===== config.mk =====
export PLATFORM = ihp-sg13g2
export DESIGN_NAME = spu_pcx_req_ctl
export DESIGN_NICKNAME = d
export VERILOG_FILES = /design/src/rtl/spu_pcx_req_ctl_pkg.sv /design/src/rtl/spu_pcx_rr_arb.sv /design/src/rtl/spu_pcx_req_ctl.sv
export SDC_FILE = /design/constraint.sdc
export NUM_CORES = 1
export LEC_CHECK = 0
export ABC_AREA = 1
export BUFFER_PORTS_ARGS = -buffer_cell sg13g2_buf_4
export CAP_MARGIN = 0
export CORE_AREA = 20 20 83 86
export DETAILED_ROUTE_END_ITERATION = 10
export DIE_AREA = 0 0 103 106
export GPL_TIMING_DRIVEN = 1
export PLACE_DENSITY = 0.44
export SLEW_MARGIN = 20
export SYNTH_ARGS = -nofsm -noshare
export SYNTH_HDL_FRONTEND = slang
export SYNTH_SLANG_ARGS = --single-unit

===== constraint.sdc =====
create_clock -name rclk -period 3.1 [get_ports rclk]
set_input_delay 0.31 -clock rclk [delete_from_list [all_inputs] [get_ports rclk]]
set_output_delay 0.31 -clock rclk [all_outputs]
set_load 0.05 [all_outputs]

===== src/rtl/spu_pcx_req_ctl_pkg.sv =====
// Shared definitions for the SPU PCX request controller: FSM encoding and defaults.
package spu_pcx_req_ctl_pkg;

  typedef enum logic [1:0] {
    ST_IDLE  = 2'b00,
    ST_REQ   = 2'b01,
    ST_DRAIN = 2'b10
  } pcx_state_e;

  localparam int LD_MAX_DEFAULT = 4;
  localparam int CNT_W_DEFAULT  = 3;

endpackage


===== src/rtl/spu_pcx_rr_arb.sv =====
// Two-requester round-robin arbiter (load vs store); last_st remembers the previous winner.
module spu_pcx_rr_arb
  import spu_pcx_req_ctl_pkg::*;
(
  input  logic clk,
  input  logic reset_l,
  input  logic en,
  input  logic req_ld,
  input  logic req_st,
  output logic gnt_ld,
  output logic gnt_st
);

  logic last_st_r;

  // On contention the requester that did not win last time gets the slot.
  assign gnt_ld = en & req_ld & (~req_st | last_st_r);
  assign gnt_st = en & req_st & (~req_ld | ~last_st_r);

  // Winner history, updated on every capture; starts as store so a load wins first.
  always_ff @(posedge clk) begin
    if (!reset_l) begin
      last_st_r <= 1'b1;
    end else if (gnt_ld | gnt_st) begin
      last_st_r <= gnt_st;
    end else begin
      last_st_r <= last_st_r;
    end
  end

endmodule


===== src/rtl/spu_pcx_req_ctl.sv =====
// SPU-to-LSU PCX request controller: arbitrates MA load/store, sequences packet capture,
// holds the packet until granted, and tracks outstanding loads/stores with abort-drain.
module spu_pcx_req_ctl
  import spu_pcx_req_ctl_pkg::*;
#(
  parameter int LD_MAX = LD_MAX_DEFAULT,
  parameter int CNT_W  = CNT_W_DEFAULT
) (
  input  logic             rclk,
  input  logic             reset_l,
  input  logic             spu_mald_req,
  input  logic             spu_mast_req,
  input  logic             lsu_spu_pcx_grant,
  input  logic             lsu_spu_ldret,
  input  logic             lsu_spu_stack,
  input  logic             spu_ctl_abort,
  output logic             spu_wen_pcx_wen,
  output logic             spu_wen_pcx_7170_sel,
  output logic             spu_pcx_sel_st,
  output logic             spu_lsu_ldst_req,
  output logic             spu_mald_gnt,
  output logic             spu_mast_gnt,
  output logic [CNT_W-1:0] spu_pcx_ld_outst,
  output logic             spu_pcx_idle
);

  localparam logic [CNT_W-1:0] LD_MAX_C = CNT_W'(LD_MAX);

  pcx_state_e       state_r;
  logic [CNT_W-1:0] outst_r;
  logic             st_pend_r;
  logic             abort_pend_r;
  logic             sel_st_r;

  logic             elig_ld_s;
  logic             elig_st_s;
  logic             cap_en_s;
  logic             gnt_ld_s;
  logic             gnt_st_s;
  logic             capture_s;
  logic             ld_granted_s;
  logic             st_granted_s;
  logic [CNT_W-1:0] outst_nxt_s;
  logic             st_pend_nxt_s;
  logic             drained_nxt_s;

  assign elig_ld_s = spu_mald_req & (outst_r < LD_MAX_C);
  assign elig_st_s = spu_mast_req & ~st_pend_r;
  assign cap_en_s  = reset_l & (state_r == ST_IDLE) & ~abort_pend_r;

  spu_pcx_rr_arb u_arb (
    .clk     (rclk),
    .reset_l (reset_l),
    .en      (cap_en_s),
    .req_ld  (elig_ld_s),
    .req_st  (elig_st_s),
    .gnt_ld  (gnt_ld_s),
    .gnt_st  (gnt_st_s)
  );

  assign capture_s    = gnt_ld_s | gnt_st_s;
  assign ld_granted_s = (state_r == ST_REQ) & lsu_spu_pcx_grant & ~sel_st_r;
  assign st_granted_s = (state_r == ST_REQ) & lsu_spu_pcx_grant & sel_st_r;

  // Capture is same-cycle so the packet mux must follow the winner before sel_st_r updates.
  assign spu_wen_pcx_wen      = capture_s;
  assign spu_wen_pcx_7170_sel = capture_s;
  assign spu_mald_gnt         = gnt_ld_s;
  assign spu_mast_gnt         = gnt_st_s;
  assign spu_pcx_sel_st       = capture_s ? gnt_st_s : sel_st_r;
  assign spu_lsu_ldst_req     = (state_r == ST_REQ);
  assign spu_pcx_ld_outst     = outst_r;
  assign spu_pcx_idle         = (state_r == ST_IDLE) & (outst_r == {CNT_W{1'b0}})
                                & ~st_pend_r & ~abort_pend_r;

  // Next values of the outstanding trackers; a return at zero is dropped.
  always_comb begin
    outst_nxt_s   = outst_r;
    st_pend_nxt_s = st_pend_r;
    if (ld_granted_s && lsu_spu_ldret) begin
      outst_nxt_s = outst_r;
    end else if (ld_granted_s) begin
      outst_nxt_s = outst_r + CNT_W'(1);
    end else if (lsu_spu_ldret && (outst_r != {CNT_W{1'b0}})) begin
      outst_nxt_s = outst_r - CNT_W'(1);
    end else begin
      outst_nxt_s = outst_r;
    end
    if (st_granted_s) begin
      st_pend_nxt_s = 1'b1;
    end else if (lsu_spu_stack) begin
      st_pend_nxt_s = 1'b0;
    end else begin
      st_pend_nxt_s = st_pend_r;
    end
  end

  // Drain completes as the last return lands, so idle shows on the following cycle.
  assign drained_nxt_s = (outst_nxt_s == {CNT_W{1'b0}}) & ~st_pend_nxt_s;

  // Request sequencing FSM with outstanding-load/store and abort tracking.
  always_ff @(posedge rclk) begin
    if (!reset_l) begin
      state_r      <= ST_IDLE;
      outst_r      <= {CNT_W{1'b0}};
      st_pend_r    <= 1'b0;
      abort_pend_r <= 1'b0;
      sel_st_r     <= 1'b0;
    end else begin
      outst_r   <= outst_nxt_s;
      st_pend_r <= st_pend_nxt_s;
      if (capture_s) begin
        sel_st_r <= gnt_st_s;
      end
      case (state_r)
        ST_IDLE: begin
          if (capture_s) begin
            state_r <= ST_REQ;
            if (spu_ctl_abort) begin
              abort_pend_r <= 1'b1;
            end
          end else if (spu_ctl_abort && ((outst_r != {CNT_W{1'b0}}) || st_pend_r)) begin
            state_r      <= ST_DRAIN;
            abort_pend_r <= 1'b1;
          end else begin
            state_r <= ST_IDLE;
          end
        end
        ST_REQ: begin
          if (spu_ctl_abort) begin
            abort_pend_r <= 1'b1;
          end
          if (lsu_spu_pcx_grant) begin
            state_r <= (abort_pend_r || spu_ctl_abort) ? ST_DRAIN : ST_IDLE;
          end else begin
            state_r <= ST_REQ;
          end
        end
        ST_DRAIN: begin
          if (drained_nxt_s) begin
            abort_pend_r <= 1'b0;
            state_r      <= ST_IDLE;
          end else begin
            state_r <= ST_DRAIN;
          end
        end
        default: begin
          state_r      <= ST_IDLE;
          abort_pend_r <= 1'b0;
        end
      endcase
    end
  end

endmodule


===== ihp-sg13g2_excerpts/config.mk =====
# From ihp-sg13g2/config.mk (excerpt)
# A value set with ?= is a default, which the design's own settings replace.
export DONT_USE_CELLS += \
sg13g2_lgcp_1 \
sg13g2_sighold \
sg13g2_slgcp_1 \
sg13g2_dfrbp_2
export IO_PLACER_V ?= Metal2
export IO_PLACER_H ?= Metal3
export MIN_ROUTING_LAYER    ?= Metal2
export MAX_ROUTING_LAYER    ?= Metal5

===== ihp-sg13g2_excerpts/tech.lef =====
# From ihp-sg13g2/lef/sg13g2_tech.lef (excerpt)
LAYER Metal1
  TYPE ROUTING ;
  DIRECTION HORIZONTAL ;
  PITCH 0.42 ;
  WIDTH 0.16 ;
END Metal1
LAYER Metal2
  TYPE ROUTING ;
  DIRECTION VERTICAL ;
  PITCH 0.48 ;
  WIDTH 0.20 ;
END Metal2
LAYER Metal3
  TYPE ROUTING ;
  DIRECTION HORIZONTAL ;
  PITCH 0.42 ;
  WIDTH 0.20 ;
END Metal3
LAYER Metal4
  TYPE ROUTING ;
  DIRECTION VERTICAL ;
  PITCH 0.48 ;
  WIDTH 0.20 ;
END Metal4
LAYER Metal5
  TYPE ROUTING ;
  DIRECTION HORIZONTAL ;
  PITCH 0.42 ;
  WIDTH 0.20 ;
END Metal5
# From ihp-sg13g2/lef/sg13g2_stdcell.lef (excerpt)
SITE CoreSite
  CLASS CORE ;
  SIZE 0.48 BY 3.78 ;
END CoreSite

===== ihp-sg13g2_excerpts/setRC.tcl =====
# From ihp-sg13g2/setRC.tcl (excerpt)
# kohm/um and pF/um, for estimates until the routed wires are extracted.
set_layer_rc -layer Metal2 -resistance 2.53519E-03 -capacitance 1.69121E-04
set_layer_rc -layer Metal3 -resistance 1.54329E-03 -capacitance 1.82832E-04
set_layer_rc -layer Metal4 -resistance 6.31424E-04 -capacitance 1.66454E-04
set_layer_rc -layer Metal5 -resistance 6.84051E-04 -capacitance 8.57431E-05
set_wire_rc -signal -resistance 2.07259E-03 -capacitance 1.73072E-04
set_wire_rc -clock -resistance 2.48603E-03 -capacitance 1.44812E-04

===== ihp-sg13g2_excerpts/cells.lib =====
/* Parts of the Liberty data used for synthesis and timing (excerpt, values as in the source).
   Cells: for some kinds of gate, the type with the most instances after synthesis of the first run.
   It also covers part of the worst setup path after synthesis of the first run. Some of that path's
   arcs have their delay table, with only the index points near the path's slews and loads. Other
   cells, attributes and tables are omitted. */
/* ihp-sg13g2/lib/sg13g2_stdcell_typ_1p20V_25C.lib */
library (sg13g2_stdcell_typ_1p20V_25C) {
  delay_model : table_lookup;
  capacitive_load_unit (1,pf);
  leakage_power_unit : "1pW";
  time_unit : "1ns";
  voltage_unit : "1V";
  nom_temperature : 25;
  nom_voltage : 1.2;
  operating_conditions (sg13g2_stdcell_typ_1p20V_25C) {
    process : 1;
    temperature : 25;
    voltage : 1.2;
  }
  lu_table_template (TIMING_DELAY_7x7ds1) {
    variable_1 : input_net_transition;
    variable_2 : total_output_net_capacitance;
  }
  cell (sg13g2_a21oi_1) {
    area : 9.072;
    cell_leakage_power : 114.477;
    pin (Y) {
      direction : "output";
      function : "!((A1*A2)+B1)";
    }
    pin (A1) {
      direction : "input";
      capacitance : 0.00301392;
    }
    pin (A2) {
      direction : "input";
      capacitance : 0.00304949;
    }
    pin (B1) {
      direction : "input";
      capacitance : 0.00287829;
    }
  }
  cell (sg13g2_dfrbpq_1) {
    area : 48.9888;
    cell_leakage_power : 510.516;
    pin (Q) {
      direction : "output";
      function : "IQ";
      timing () {
        related_pin : "CLK";
        timing_sense : non_unate;
        timing_type : rising_edge;
        cell_fall (TIMING_DELAY_7x7ds1) {
          index_1 ("0.0186, 0.0966, 0.174");
          index_2 ("0.0648, 0.108, 0.18");
          values ( \
            "0.300859, 0.396453, 0.555453", \
            "0.338701, 0.434144, 0.593605", \
            "0.363899, 0.459339, 0.618299" \
          );
        }
      }
    }
    pin (CLK) {
      direction : "input";
      capacitance : 0.00276968;
    }
    pin (D) {
      direction : "input";
      capacitance : 0.00141962;
    }
    pin (RESET_B) {
      direction : "input";
      capacitance : 0.00508666;
    }
    ff (IQ,IQN) {
      clear : "RESET_B'";
      clocked_on : "CLK";
      next_state : "D";
    }
  }
  cell (sg13g2_inv_1) {
    area : 5.4432;
    cell_leakage_power : 63.0032;
    pin (Y) {
      direction : "output";
      function : "!(A)";
    }
    pin (A) {
      direction : "input";
      capacitance : 0.00286745;
    }
  }
  cell (sg13g2_nand2_1) {
    area : 7.2576;
    cell_leakage_power : 81.2456;
    pin (Y) {
      direction : "output";
      function : "!(A*B)";
    }
    pin (A) {
      direction : "input";
      capacitance : 0.00288593;
    }
    pin (B) {
      direction : "input";
      capacitance : 0.00297812;
    }
  }
  cell (sg13g2_nand3_1) {
    area : 9.072;
    pin (Y) {
      direction : "output";
      function : "!(A*B*C)";
      timing () {
        related_pin : "A";
        timing_sense : negative_unate;
        timing_type : combinational;
        cell_fall (TIMING_DELAY_7x7ds1) {
          index_1 ("0.0186, 0.0966, 0.174");
          index_2 ("0.001, 0.0234");
          values ( \
            "0.0439296, 0.180243", \
            "0.0694206, 0.217081", \
            "0.0856332, 0.252329" \
          );
        }
      }
    }
    pin (A) {
      direction : "input";
      capacitance : 0.00287977;
    }
    pin (B) {
      direction : "input";
      capacitance : 0.00300949;
    }
    pin (C) {
      direction : "input";
      capacitance : 0.00297917;
    }
  }
  cell (sg13g2_nor2_1) {
    area : 7.2576;
    pin (Y) {
      direction : "output";
      function : "!(A+B)";
      timing () {
        related_pin : "A";
        timing_sense : negative_unate;
        timing_type : combinational;
        cell_rise (TIMING_DELAY_7x7ds1) {
          index_1 ("0.174, 0.3294, 0.6408");
          index_2 ("0.001, 0.0234");
          values ( \
            "0.078468, 0.231196", \
            "0.0942048, 0.278964", \
            "0.113173, 0.354733" \
          );
        }
      }
    }
    pin (A) {
      direction : "input";
      capacitance : 0.00304068;
    }
    pin (B) {
      direction : "input";
      capacitance : 0.00291906;
    }
  }
  cell (sg13g2_nor4_1) {
    area : 10.8864;
    pin (Y) {
      direction : "output";
      function : "!(A+B+C+D)";
      timing () {
        related_pin : "D";
        timing_sense : negative_unate;
        timing_type : combinational;
        cell_rise (TIMING_DELAY_7x7ds1) {
          index_1 ("0.0186, 0.0966");
          index_2 ("0.0234, 0.039, 0.0648");
          values ( \
            "0.340684, 0.524092, 0.827121", \
            "0.36616, 0.550425, 0.854404" \
          );
        }
      }
    }
    pin (A) {
      direction : "input";
      capacitance : 0.00298675;
    }
    pin (B) {
      direction : "input";
      capacitance : 0.003003;
    }
    pin (C) {
      direction : "input";
      capacitance : 0.00297233;
    }
    pin (D) {
      direction : "input";
      capacitance : 0.00283259;
    }
  }
}

* Cells and area after synthesis of the first run, for the excerpt's cell types
** Instances and area
- nand2_1 :: count 18, area 130.6 sq um
- nand3_1 :: count 11, area 99.8 sq um
- dfrbpq_1 :: count 9, area 440.9 sq um
- inv_1 :: count 9, area 49.0 sq um
- a21oi_1 :: count 7, area 63.5 sq um
- nor2_1 :: count 7, area 50.8 sq um
- nor4_1 :: count 1, area 10.9 sq um
- other types (16) :: count 27, area 273.9 sq um
- all cells :: count 89, area 1119.4 sq um

* Worst setup path after synthesis of the first run, arc by arc
No wires, ideal clock.
** Start of the path
- Path kind :: register to output
- Launch clock arrival :: 0.0000 ns
** Arcs
- dfrbpq_1 :: arc CLK to Q, transitions rise to fall, input slew 0.0000 ns, load 0.0701 pF, cell delay 0.3035 ns, arrival at the output 0.3035 ns
- nor2_1 :: arc A to Y, transitions fall to rise, input slew 0.2178 ns, load 0.0088 pF, cell delay 0.1390 ns, arrival at the output 0.4425 ns
- nand3_1 :: arc A to Y, transitions rise to fall, input slew 0.1164 ns, load 0.0053 pF, cell delay 0.1027 ns, arrival at the output 0.5453 ns
- nor4_1 :: arc D to Y, transitions fall to rise, input slew 0.0833 ns, load 0.0500 pF, cell delay 0.6754 ns, arrival at the output 1.2207 ns
** End of the path
- Arrival :: 1.2207 ns
- Required time :: 2.7900 ns
- Slack :: 1.5693 ns

==> results of run 1 <==
==> per-layer routing <==
| metal | share of wire [%] | up-vias | track usage [%] |
|---|---|---|---|
| Metal1 | - | 347 | - |
| Metal4 | 1.0 | 0 | 0 |
| Metal5 | 0 | - | 0 |
| Metal2 | 50 | 265 | 7.494 |
| Metal3 | 49 | 5 | 5.958 |
==> stage by stage <==
stage / hold slack (ps) / instance area, um2 / std cells
floorplan: 283.4 / 1178 / 97
global placement: 337.5 / 1417 / 113
detailed placement: 329.1 / 1417 / 113
CTS: 321.7 / 1450 / 117
global route: 321.4 / 1450 / 117
finish: 321.6 / 1450 / 117
==> state kept, by name, indices dropped and copies added, names as in the netlist <==
register          flops
abort_pend_r          1
sel_st_r              1
spu_pcx_ld_outst      3
st_pend_r             1
state_r               2
u_arb.last_st_r       1
==> placed cells by master (no fill, tap or decap), types with 2 or more instances in the layout <==
| cell | count |
|---|---|
| sg13g2_nand2_2 | 3 |
| sg13g2_nand4_1 | 2 |
| sg13g2_nor3_1 | 2 |
| sg13g2_o21ai_1 | 2 |
| sg13g2_a21oi_1 | 7 |
| sg13g2_nor2_2 | 2 |
| sg13g2_nand2_1 | 18 |
| sg13g2_buf_2 | 3 |
| sg13g2_inv_1 | 10 |
| sg13g2_inv_2 | 2 |
| sg13g2_inv_4 | 2 |
| sg13g2_nand3_1 | 11 |
| sg13g2_a22oi_1 | 2 |
| sg13g2_dfrbpq_1 | 9 |
| sg13g2_nor2b_1 | 3 |
| sg13g2_buf_4 | 17 |
| sg13g2_nor2_1 | 7 |
| sg13g2_tiehi | 9 |
==> path summary, 6_finish.rpt <==
path	from	endpoint	slack [ps]	depth (start not counted)
min	reset_l	u_arb.last_st_r	320	2
max reg2reg	state_r[0]	abort_pend_r	1850	10
max	state_r[0]	spu_wen_pcx_wen	1690	4
min reg2reg	u_arb.last_st_r	u_arb.last_st_r	340	2
==> cell type report <==
type / count / share of cell area [%]
repair buffers: 17 / 17.02
flip-flops and latches: 9 / 30.41
clock buffers: 3 / 1.877
tie cells: 9 / 4.506
multi-input cells: 65 / 39.92
inverters: 13 / 5.882
clock inverters: 1 / 0.3755
==> power groups by stage <==
stage	combinational, mW	clock (mW)	sequential, mW
2_1_floorplan	0.128	0	0.214
3_3_place_gp	0.205	0	0.208
3_5_place_dp	0.203	0	0.207
4_1_cts	0.204	0.0506	0.204
5_1_grt	0.221	0.0532	0.207
6_report	0.201	0.0482	0.204
==> cells by family after synthesis <==
| kind of cell | after synthesis | synth area share [%] |
|---|---|---|
| other | 1 | 0.6483 |
| AO/OA/AOI/OAI | 11 | 9.232 |
| flip-flops | 9 | 39.39 |
| AND/OR/NAND/NOR | 54 | 42.47 |
| buffers and inverters | 14 | 8.266 |
==> worst max-delay path: stages, from the launching register on <==
cell	delay (ps)
sg13g2_dfrbpq_1	260
sg13g2_nor4_2	180
sg13g2_nand3_1	230
sg13g2_nand2_2	110
sg13g2_buf_4	150
==> flow_summary.yaml, run 1 <==
run_status:
  run_status: "complete, no violations"
detailed_routing:
  route.final.wire_length_um: 2366
  vias: 617
  wirelength_metal2_um: 1189
  route.detailed.vias_per_inst: 5.274
  antenna_left: 0
  drt-wirelength-per-cell_um: 20.22
  detail_route.iter0.violations: 10
  dr_wl_metal4_um: 24
  metal3_wirelength_um: 1152
  drt_first_pass_iters: 4
  detail_route.drc_violations: 0
finish:
  final.fill_count: 263
  multiInputGateArea_um2: 578.8
  final_nets: 126
  area_growth_pct: 29.50
  layout-drive-gt1-share_pct: 25.64
  regArea_um2: 440.9
  n_antenna_cell: 0
  post-route-util_pct: 38.41
synth:
  ys_top_cells_by_count: "sg13g2_nand2_1 (18), sg13g2_nand3_1 (11), sg13g2_dfrbpq_1 (9), sg13g2_inv_1 (9)"
  synth.top_cell.area_share_pct: 39.39
  synth.avg_cell_area_um2: 12.58
  synth-main-ff-cell: "sg13g2_dfrbpq_1"
  yosys.area.top_type: "sg13g2_dfrbpq_1"
  mappedNetlistArea_mm2: 0.001119
  yosysWarningCount: 1
  proportion_of_synthesized_chip_area_in_sequential_cells_pct: 39.39
  postSynthRegisterBits: 9
  post_synth_inst_count: 89
  synthMostInstantiatedCell: "sg13g2_nand2_1"
  synth.distinct_cells: 23
  synth_area_leaders: "sg13g2_dfrbpq_1 (39%), sg13g2_nand2_1 (12%), sg13g2_nand3_1 (8.9%), sg13g2_a21oi_1 (5.7%), sg13g2_nor2_1 (4.5%)"
place:
  placement.setup.worst_slack_ps: 1711
  finalWeightedCongestion: 0.5235
  post-dp-hpwl_um: 1992
  place.port_buffers: 17
power_and_ir_drop:
  fin_total_pwr_mw: 0.4532
  powerDensity_mw_per_mm2: 312.6
  power.clock.fraction_pct: 10.6
  leakagePower_nw: 149.1
  sequential_fraction_of_design_power_pct: 45.0
  p_int_mw: 0.2789
  comb_power_share_pct: 44.4
  max-vdd-ir-drop_uv: 1385
  net_switching_power_figure_mw: 0.1741
  power.share.switching_pct: 38.42
cts:
  htree_levels: 1
  ctsLongestPathBuffers: 2
  clk_pin_slew_ps: 60
  postCtsSetupBuffers: 0
  ctsHoldBuffers: 0
  clock_latency_ps: 160
  clock_sink_total: 9
  cts_made_buffers: 3
  clock_tree_from_tritoncts: "done"
  cts_resized: 0
  clockRootBuffer: "sg13g2_buf_2"
timing:
  timing_hold_violations_final: 0
  final.setup.tns_ps: 0
  maxSlewViolCount: 0
  period_needed_ps: 1413
  maxSlewHeadroom_pct: 91.85
  layout_setup_ws_ps: 1687
  fin_clk_skew_ps: 2.500
  setup_viol_count_final: 0
  drv_fanout: 0
  final_min_period_over_clock_period_pct: 45.59
  tightest_slew_ps: 204.4
  grt_setup_unrepaired: "false"
  max_clock_freq_mhz: 707.5
critical_path:
  worstSetupStartpointType: "register"
  path_max_fanout: 6
  worstSetupPathType: "register to output pin"
  cp.arrival_ps: 1100
  critPathCaptureType: "output pin"
  required_ps: 2790
grt:
  globalRouteOverflowTotal: 0
  grt_start_max_net_pins: 8
  grt_first_pass_wirelength_um: 3859
  via_count_of_the_first_global_routing_pass: 674
  global_route.usage.total_pct: 3.314
  antenna_violations_before_repair: 0
floorplan:
  die_width_um: 103
  die_extent_in_y_um: 106
  design.core.area_mm2: 0.003774
  taps: 0
  core.rowCount: 16
  start_util_pct: 29.66
  total_die_area_mm2: 0.01092
  io_pins: 18
run:
  cap_viol_max_count: 0
min_path:
  worstHoldPathType: "primary input to register"
Note: power is estimated with default switching activity, not from simulation.
==> run 2: changes to the inputs <==
--- a/config.mk
+++ b/config.mk
@@ -5,14 +5,14 @@
 export SDC_FILE = /design/constraint.sdc
 export NUM_CORES = 1
 export LEC_CHECK = 0
-export ABC_AREA = 1
+export ABC_AREA = 0
 export BUFFER_PORTS_ARGS = -buffer_cell sg13g2_buf_4
 export CAP_MARGIN = 0
 export CORE_AREA = 20 20 83 86
 export DETAILED_ROUTE_END_ITERATION = 10
 export DIE_AREA = 0 0 103 106
 export GPL_TIMING_DRIVEN = 1
-export PLACE_DENSITY = 0.44
+export PLACE_DENSITY = 0.46
 export SLEW_MARGIN = 20
 export SYNTH_ARGS = -nofsm -noshare
 export SYNTH_HDL_FRONTEND = slang
==> constraint.sdc (replaced) <==
create_clock -name rclk -period 1.5 [get_ports rclk]
set_input_delay 0.15 -clock rclk [delete_from_list [all_inputs] [get_ports rclk]]
set_output_delay 0.15 -clock rclk [all_outputs]
set_load 0.05 [all_outputs]
==> run 2 against run 1 <==
Synthesized cell count is 4.5% lower. Largest cell class unchanged. Via count is 3.6% higher. Sequential cell count stayed put. Critical path type unchanged. Register-to-register slack worse by 1500 ps. Clock skew is 3.1 ps higher. Wire length is 7.7% higher. Worst setup slack worse by 1500 ps. Hold slack worse by 110 ps. Global-route usage is 0.27 points higher. Largest power group unchanged.
==> flow_summary.yaml, run 2 <==
run_status:
  run_status: "complete, no violations"
finish:
  layout-drive-gt1-share_pct: 21.93
  final.fill_count: 245
  n_antenna_cell: 0
  final_common_cell: "sg13g2_buf_4"
  final_nets: 123
  number_of_flip_flops_under_the_largest_register_name: 3
  layout.cell_area.non_filler_mm2: 0.001511
  most-common-layout-cells: "sg13g2_buf_4 (17), sg13g2_a21oi_1 (9), sg13g2_dfrbpq_1 (9), sg13g2_tiehi (9), sg13g2_o21ai_1 (8)"
  area_growth_pct: 25.45
critical_path:
  path_cells: "nor3_1 -> nand2_1 -> or2_1 -> a21oi_1 -> buf_4"
  critical_path_buf_inv_count: 1
  crit_family: "simple AND/OR/NAND/NOR gates"
  critical_path.max_stage_delay_ps: 250
  cp.arrival_ps: 1180
  required_ps: 1350
  critPathCaptureType: "output pin"
  worstSetupPathType: "register to output pin"
  path_max_fanout: 8
  timing.critical_path.slowest_stage_cell: "sg13g2_dfrbpq_1"
  worstSetupStartpointType: "register"
timing:
  timing_hold_violations_final: 0
  final.hold.worst_slack_ps: 216.0
  layout_setup_ws_ps: 168.8
  drv_fanout: 0
  tightest_slew_ps: 217.9
  setup_viol_count_final: 0
  maxSlewHeadroom_pct: 91.31
  period_needed_ps: 1331
  final.setup.tns_ps: 0
  maxSlewViolCount: 0
  max_clock_freq_mhz: 751.2
  final_min_period_over_clock_period_pct: 88.75
  fin_clk_skew_ps: 5.610
  grt_setup_unrepaired: "false"
grt:
  grt_start_max_net_pins: 9
  globalRouteOverflowTotal: 0
  grt_first_pass_wirelength_um: 4219
  global_route.usage.total_pct: 3.583
  antenna_violations_before_repair: 0
  via_count_of_the_first_global_routing_pass: 685
floorplan:
  start_util_pct: 31.92
  core.rowCount: 16
  die_width_um: 103
  design.core.area_mm2: 0.003774
  io_pins: 18
  total_die_area_mm2: 0.01092
  taps: 0
  die_extent_in_y_um: 106
place:
  post-dp-hpwl_um: 2124
  finalWeightedCongestion: 0.5043
  place.port_buffers: 17
  postPlaceCellArea_mm2: 0.001479
  placement.setup.worst_slack_ps: 345.7
detailed_routing:
  route.final.wire_length_um: 2549
  detail_route.drc_violations: 0
  metal3_wirelength_um: 1141
  route.detailed.vias_per_inst: 5.605
  detail_route.iter0.violations: 21
  wirelength_metal2_um: 1358
  antenna_left: 0
  vias: 639
  dr_wl_metal4_um: 49
  drt-wirelength-per-cell_um: 22.36
  drt_first_pass_iters: 4
cts:
  clockRootBuffer: "sg13g2_buf_2"
  clk_pin_slew_ps: 60
  clock_sink_total: 9
  cts_resized: 0
  ctsLongestPathBuffers: 2
  clock_latency_ps: 160
  ctsHoldBuffers: 0
  cts_made_buffers: 3
  clock_tree_from_tritoncts: "done"
  htree_levels: 1
  postCtsSetupBuffers: 0
synth:
  ys_top_cells_by_count: "sg13g2_a21oi_1 (9), sg13g2_dfrbpq_1 (9), sg13g2_o21ai_1 (8), sg13g2_nor2b_1 (7)"
  postSynthRegisterBits: 9
  synth_area_leaders: "sg13g2_dfrbpq_1 (37%), sg13g2_a21oi_1 (6.8%), sg13g2_o21ai_1 (6.0%), sg13g2_nor2b_1 (5.3%), sg13g2_nand2b_1 (4.5%)"
  synth.distinct_cells: 24
  mappedNetlistArea_mm2: 0.001205
  yosysWarningCount: 1
  synth-main-ff-cell: "sg13g2_dfrbpq_1"
  post_synth_inst_count: 85
  synth.avg_cell_area_um2: 14.17
  synth.top_cell.area_share_pct: 36.60
  proportion_of_synthesized_chip_area_in_sequential_cells_pct: 36.60
  yosys.area.top_type: "sg13g2_dfrbpq_1"
min_path:
  worstHoldPathType: "primary input to register"
power_and_ir_drop:
  p_int_mw: 0.4249
  fin_total_pwr_mw: 0.5612
  power.share.switching_pct: 24.26
  leakagePower_nw: 147.6
  comb_power_share_pct: 22.0
  power.clock.fraction_pct: 17.0
  net_switching_power_figure_mw: 0.1362
  powerDensity_mw_per_mm2: 371.3
  max-vdd-ir-drop_uv: 1634
  sequential_fraction_of_design_power_pct: 61.0
run:
  cap_viol_max_count: 0
## run 2: changes by cell type in the layout (fill, tap and decap cells not counted), moves of 4 or more
cell	previous run	this run
sg13g2_nand2b_1	1	6
sg13g2_nor2b_1	3	7
sg13g2_nand3_1	11	2
sg13g2_o21ai_1	2	8
sg13g2_nor2_1	7	2
sg13g2_nand2_1	18	6
sg13g2_inv_1	10	6
## run 2: worst register-to-register path, stage by stage, from the launching register on
cell and delay (ps):
sg13g2_dfrbpq_1 270, sg13g2_nor2b_1 220, sg13g2_a221oi_1 140, sg13g2_nor3_2 160, sg13g2_mux2_1 200, sg13g2_a21oi_2 70
## run 2: cell type report
| class | instances | area [um2] | share of cell area, % |
|---|---|---|---|
| Clock inverter | 1 | 5.443 | 0.3601 |
| Timing Repair Buffer | 20 | 268.5 | 17.77 |
| Clock buffer | 3 | 27.22 | 1.801 |
| Multi-Input combinational cell | 67 | 676.8 | 44.78 |
| Sequential cell | 9 | 440.9 | 29.17 |
| Inverter | 5 | 27.22 | 1.801 |
| Tie cell | 9 | 65.32 | 4.322 |
## run 2: power groups by stage
stage	sequential (mW)	clock, mW	combinational, mW
2_1_floorplan	0.346	0	0.0810
3_3_place_gp	0.348	0	0.124
3_5_place_dp	0.348	0	0.124
4_1_cts	0.342	0.102	0.125
5_1_grt	0.342	0.109	0.134
6_report	0.342	0.0953	0.124
## run 2: layer usage
metal / global-route usage (%) / part of all wire (%) / up-vias
Metal1: - / - / 351
Metal2: 9.333 / 53 / 276
Metal3: 5.563 / 45 / 12
Metal4: 0 / 1.9 / 0
Metal5: 0 / 0 / -
## run 2: logic make-up after synthesis
kind of cell	Yosys count	synth area share (%)
compound gates	21	17.32
flops	9	36.60
simple gates	44	35.24
other cells	1	0.6024
mux	2	3.012
buf+inv	8	7.229
## run 2: worst paths after layout
path                     startpoint              end  slack [ps]  cells past startpoint
setup / recovery         state_r[0]   spu_pcx_sel_st         170                      5
hold reg to reg     u_arb.last_st_r  u_arb.last_st_r         350                      2
setup reg to reg         state_r[0]     abort_pend_r         330                      5
hold / removal    lsu_spu_pcx_grant       state_r[0]         220                      3
## run 2: metrics by stage
stage | std cells | util (%)
2_1_floorplan | 93 | -
3_3_place_gp | 110 | 39.18
3_5_place_dp | 110 | 39.18
4_1_cts | 114 | 40.05
5_1_grt | 114 | 40.05
6_report | 114 | 40.05
==> run 3: changes to the inputs <==
--- a/config.mk
+++ b/config.mk
@@ -13,6 +13,7 @@
 export DIE_AREA = 0 0 103 106
 export GPL_TIMING_DRIVEN = 1
 export PLACE_DENSITY = 0.46
+export RECOVER_POWER = 25
 export SLEW_MARGIN = 20
 export SYNTH_ARGS = -nofsm -noshare
 export SYNTH_HDL_FRONTEND = slang
==> run 3 against run 2 <==
Clock power is 0.6% lower. First-iteration DRC count is the same. Worst setup slack is essentially flat. Sequential power about the same. Hold slack unchanged. Critical path depth did not move. Wire length barely moved. Power is 0.17% lower. Largest cell class unchanged.
==> flow_summary.yaml, run 3 (synthesis gave the netlist of run 2 again) <==
run_status:
  run_status: "complete, no violations"
cts:
  cts_made_buffers: 3
  clock_sink_total: 9
  clockRootBuffer: "sg13g2_buf_2"
  clock_latency_ps: 160
  htree_levels: 1
  clk_pin_slew_ps: 60
  cts_resized: 0
  postCtsSetupBuffers: 0
  ctsHoldBuffers: 0
  clock_tree_from_tritoncts: "done"
  ctsLongestPathBuffers: 2
detailed_routing:
  route.final.wire_length_um: 2548
  detail_route.drc_violations: 0
  drt-wirelength-per-cell_um: 22.35
  route.detailed.vias_per_inst: 5.632
  antenna_left: 0
  drt_first_pass_iters: 4
  vias: 642
  detail_route.iter0.violations: 21
power_and_ir_drop:
  max-vdd-ir-drop_uv: 1371
  leakagePower_nw: 148.0
  powerDensity_mw_per_mm2: 376.1
critical_path:
  path_max_fanout: 8
  rr_endpoint: "abort_pend_r"
  critical_path.max_stage_delay_ps: 250
  critPathCaptureType: "output pin"
  required_ps: 1350
  critical_path_buf_inv_count: 1
  cp.arrival_ps: 1180
  ff2ff_path_depth: 5
  rrSetupSlack_ps: 330
  worstSetupStartpointType: "register"
  crit_family: "simple AND/OR/NAND/NOR gates"
  path_cells: "nor3_1 -> nand2_1 -> or2_1 -> a21oi_1 -> buf_4"
  worstSetupPathType: "register to output pin"
  r2r_start: "state_r[0]"
  timing.critical_path.slowest_stage_cell: "sg13g2_dfrbpq_1"
timing:
  drv_fanout: 0
  maxSlewHeadroom_pct: 91.11
  grt_setup_unrepaired: "false"
  final.setup.tns_ps: 0
  setup_viol_count_final: 0
  timing_hold_violations_final: 0
  fin_clk_skew_ps: 6.469
  max_clock_freq_mhz: 751.2
  period_needed_ps: 1331
  tightest_slew_ps: 223.0
  final.hold.worst_slack_ps: 216.0
  final_min_period_over_clock_period_pct: 88.74
  maxSlewViolCount: 0
finish:
  final_nets: 123
  n_antenna_cell: 0
  post-route-util_pct: 39.47
  final-instance-count-excl-fill: 114
  area_growth_pct: 23.64
  layout-drive-gt1-share_pct: 19.30
  most-common-layout-cells: "sg13g2_buf_4 (14), sg13g2_a21oi_1 (9), sg13g2_dfrbpq_1 (9), sg13g2_tiehi (9), sg13g2_o21ai_1 (8)"
  final_common_cell: "sg13g2_buf_4"
  number_of_flip_flops_under_the_largest_register_name: 3
run:
  cap_viol_max_count: 0
place:
  finalWeightedCongestion: 0.5043
  place.port_buffers: 17
  post-dp-hpwl_um: 2124
  place.detailed.instances: 110
grt:
  globalRouteOverflowTotal: 0
  antenna_violations_before_repair: 0
  grt_first_pass_wirelength_um: 4219
  global_route.usage.total_pct: 3.583
  grt_start_max_net_pins: 9
  via_count_of_the_first_global_routing_pass: 685
floorplan:
  start_util_pct: 31.92
  die_extent_in_y_um: 106
  die_width_um: 103
  design.core.area_mm2: 0.003774
  io_pins: 18
  total_die_area_mm2: 0.01092
  taps: 0
  core.rowCount: 16
min_path:
  hold_path.startpoint: "lsu_spu_pcx_grant"
  hold_end: "state_r[0]"
  worstHoldPathType: "primary input to register"
  hold_depth: 3
run 3: metrics by stage:
stage	area, um2	setup slack [ps]	total power, mW
final	1490	168.9	0.5603
after global routing	1490	54.44	0.5860
after CTS	1511	147.0	0.5683
after detailed placement	1479	345.7	0.4722
after global placement	1479	325.7	0.4724
after floorplan	1270	70.19	0.4271
run 3: worst min-delay path, stage by stage:
cell and delay, ps:
sg13g2_buf_4 70, sg13g2_nand2b_1 70, sg13g2_a21oi_1 60
run 3: layout make-up:
| cell class | instances | area (um2) |
|---|---|---|
| repair buffers | 20 | 246.8 |
| clock inverters | 1 | 5.443 |
| multi-input cells | 67 | 676.8 |
| clock buffers | 3 | 27.22 |
| tie cells | 9 | 65.32 |
| inverters | 5 | 27.22 |
| fillers | 248 | 2284 |
| flip-flops and latches | 9 | 440.9 |
run 3: how the worst max path moves through the flow:
stage | startpoint | end | slack [ps] | cells past startpoint
finish | state_r[0] | spu_pcx_sel_st | 170 | 5
global route | state_r[0] | spu_pcx_sel_st | 50 | 5
detailed placement | state_r[0] | spu_pcx_sel_st | 350 | 5
floorplan | state_r[1] | sel_st_r | 70 | 6
CTS | state_r[0] | spu_pcx_sel_st | 150 | 5
global placement | state_r[0] | spu_pcx_sel_st | 330 | 5
run 3: metal layers:
metal   global-route usage, %  routed length, um  up-vias
Metal5                      0                  0        -
Metal4                      0                 49        0
Metal3                  5.563               1145       12
Metal2                  9.333               1353      279
Metal1                      -                  -      351
run 3: power by group:
part	internal [mW]	switching (mW)	total (mW)
clock network	0.0418	0.0528	0.0947
registers	0.334	0.00843	0.342
logic	0.0488	0.0743	0.123
total	0.425	0.136	0.560
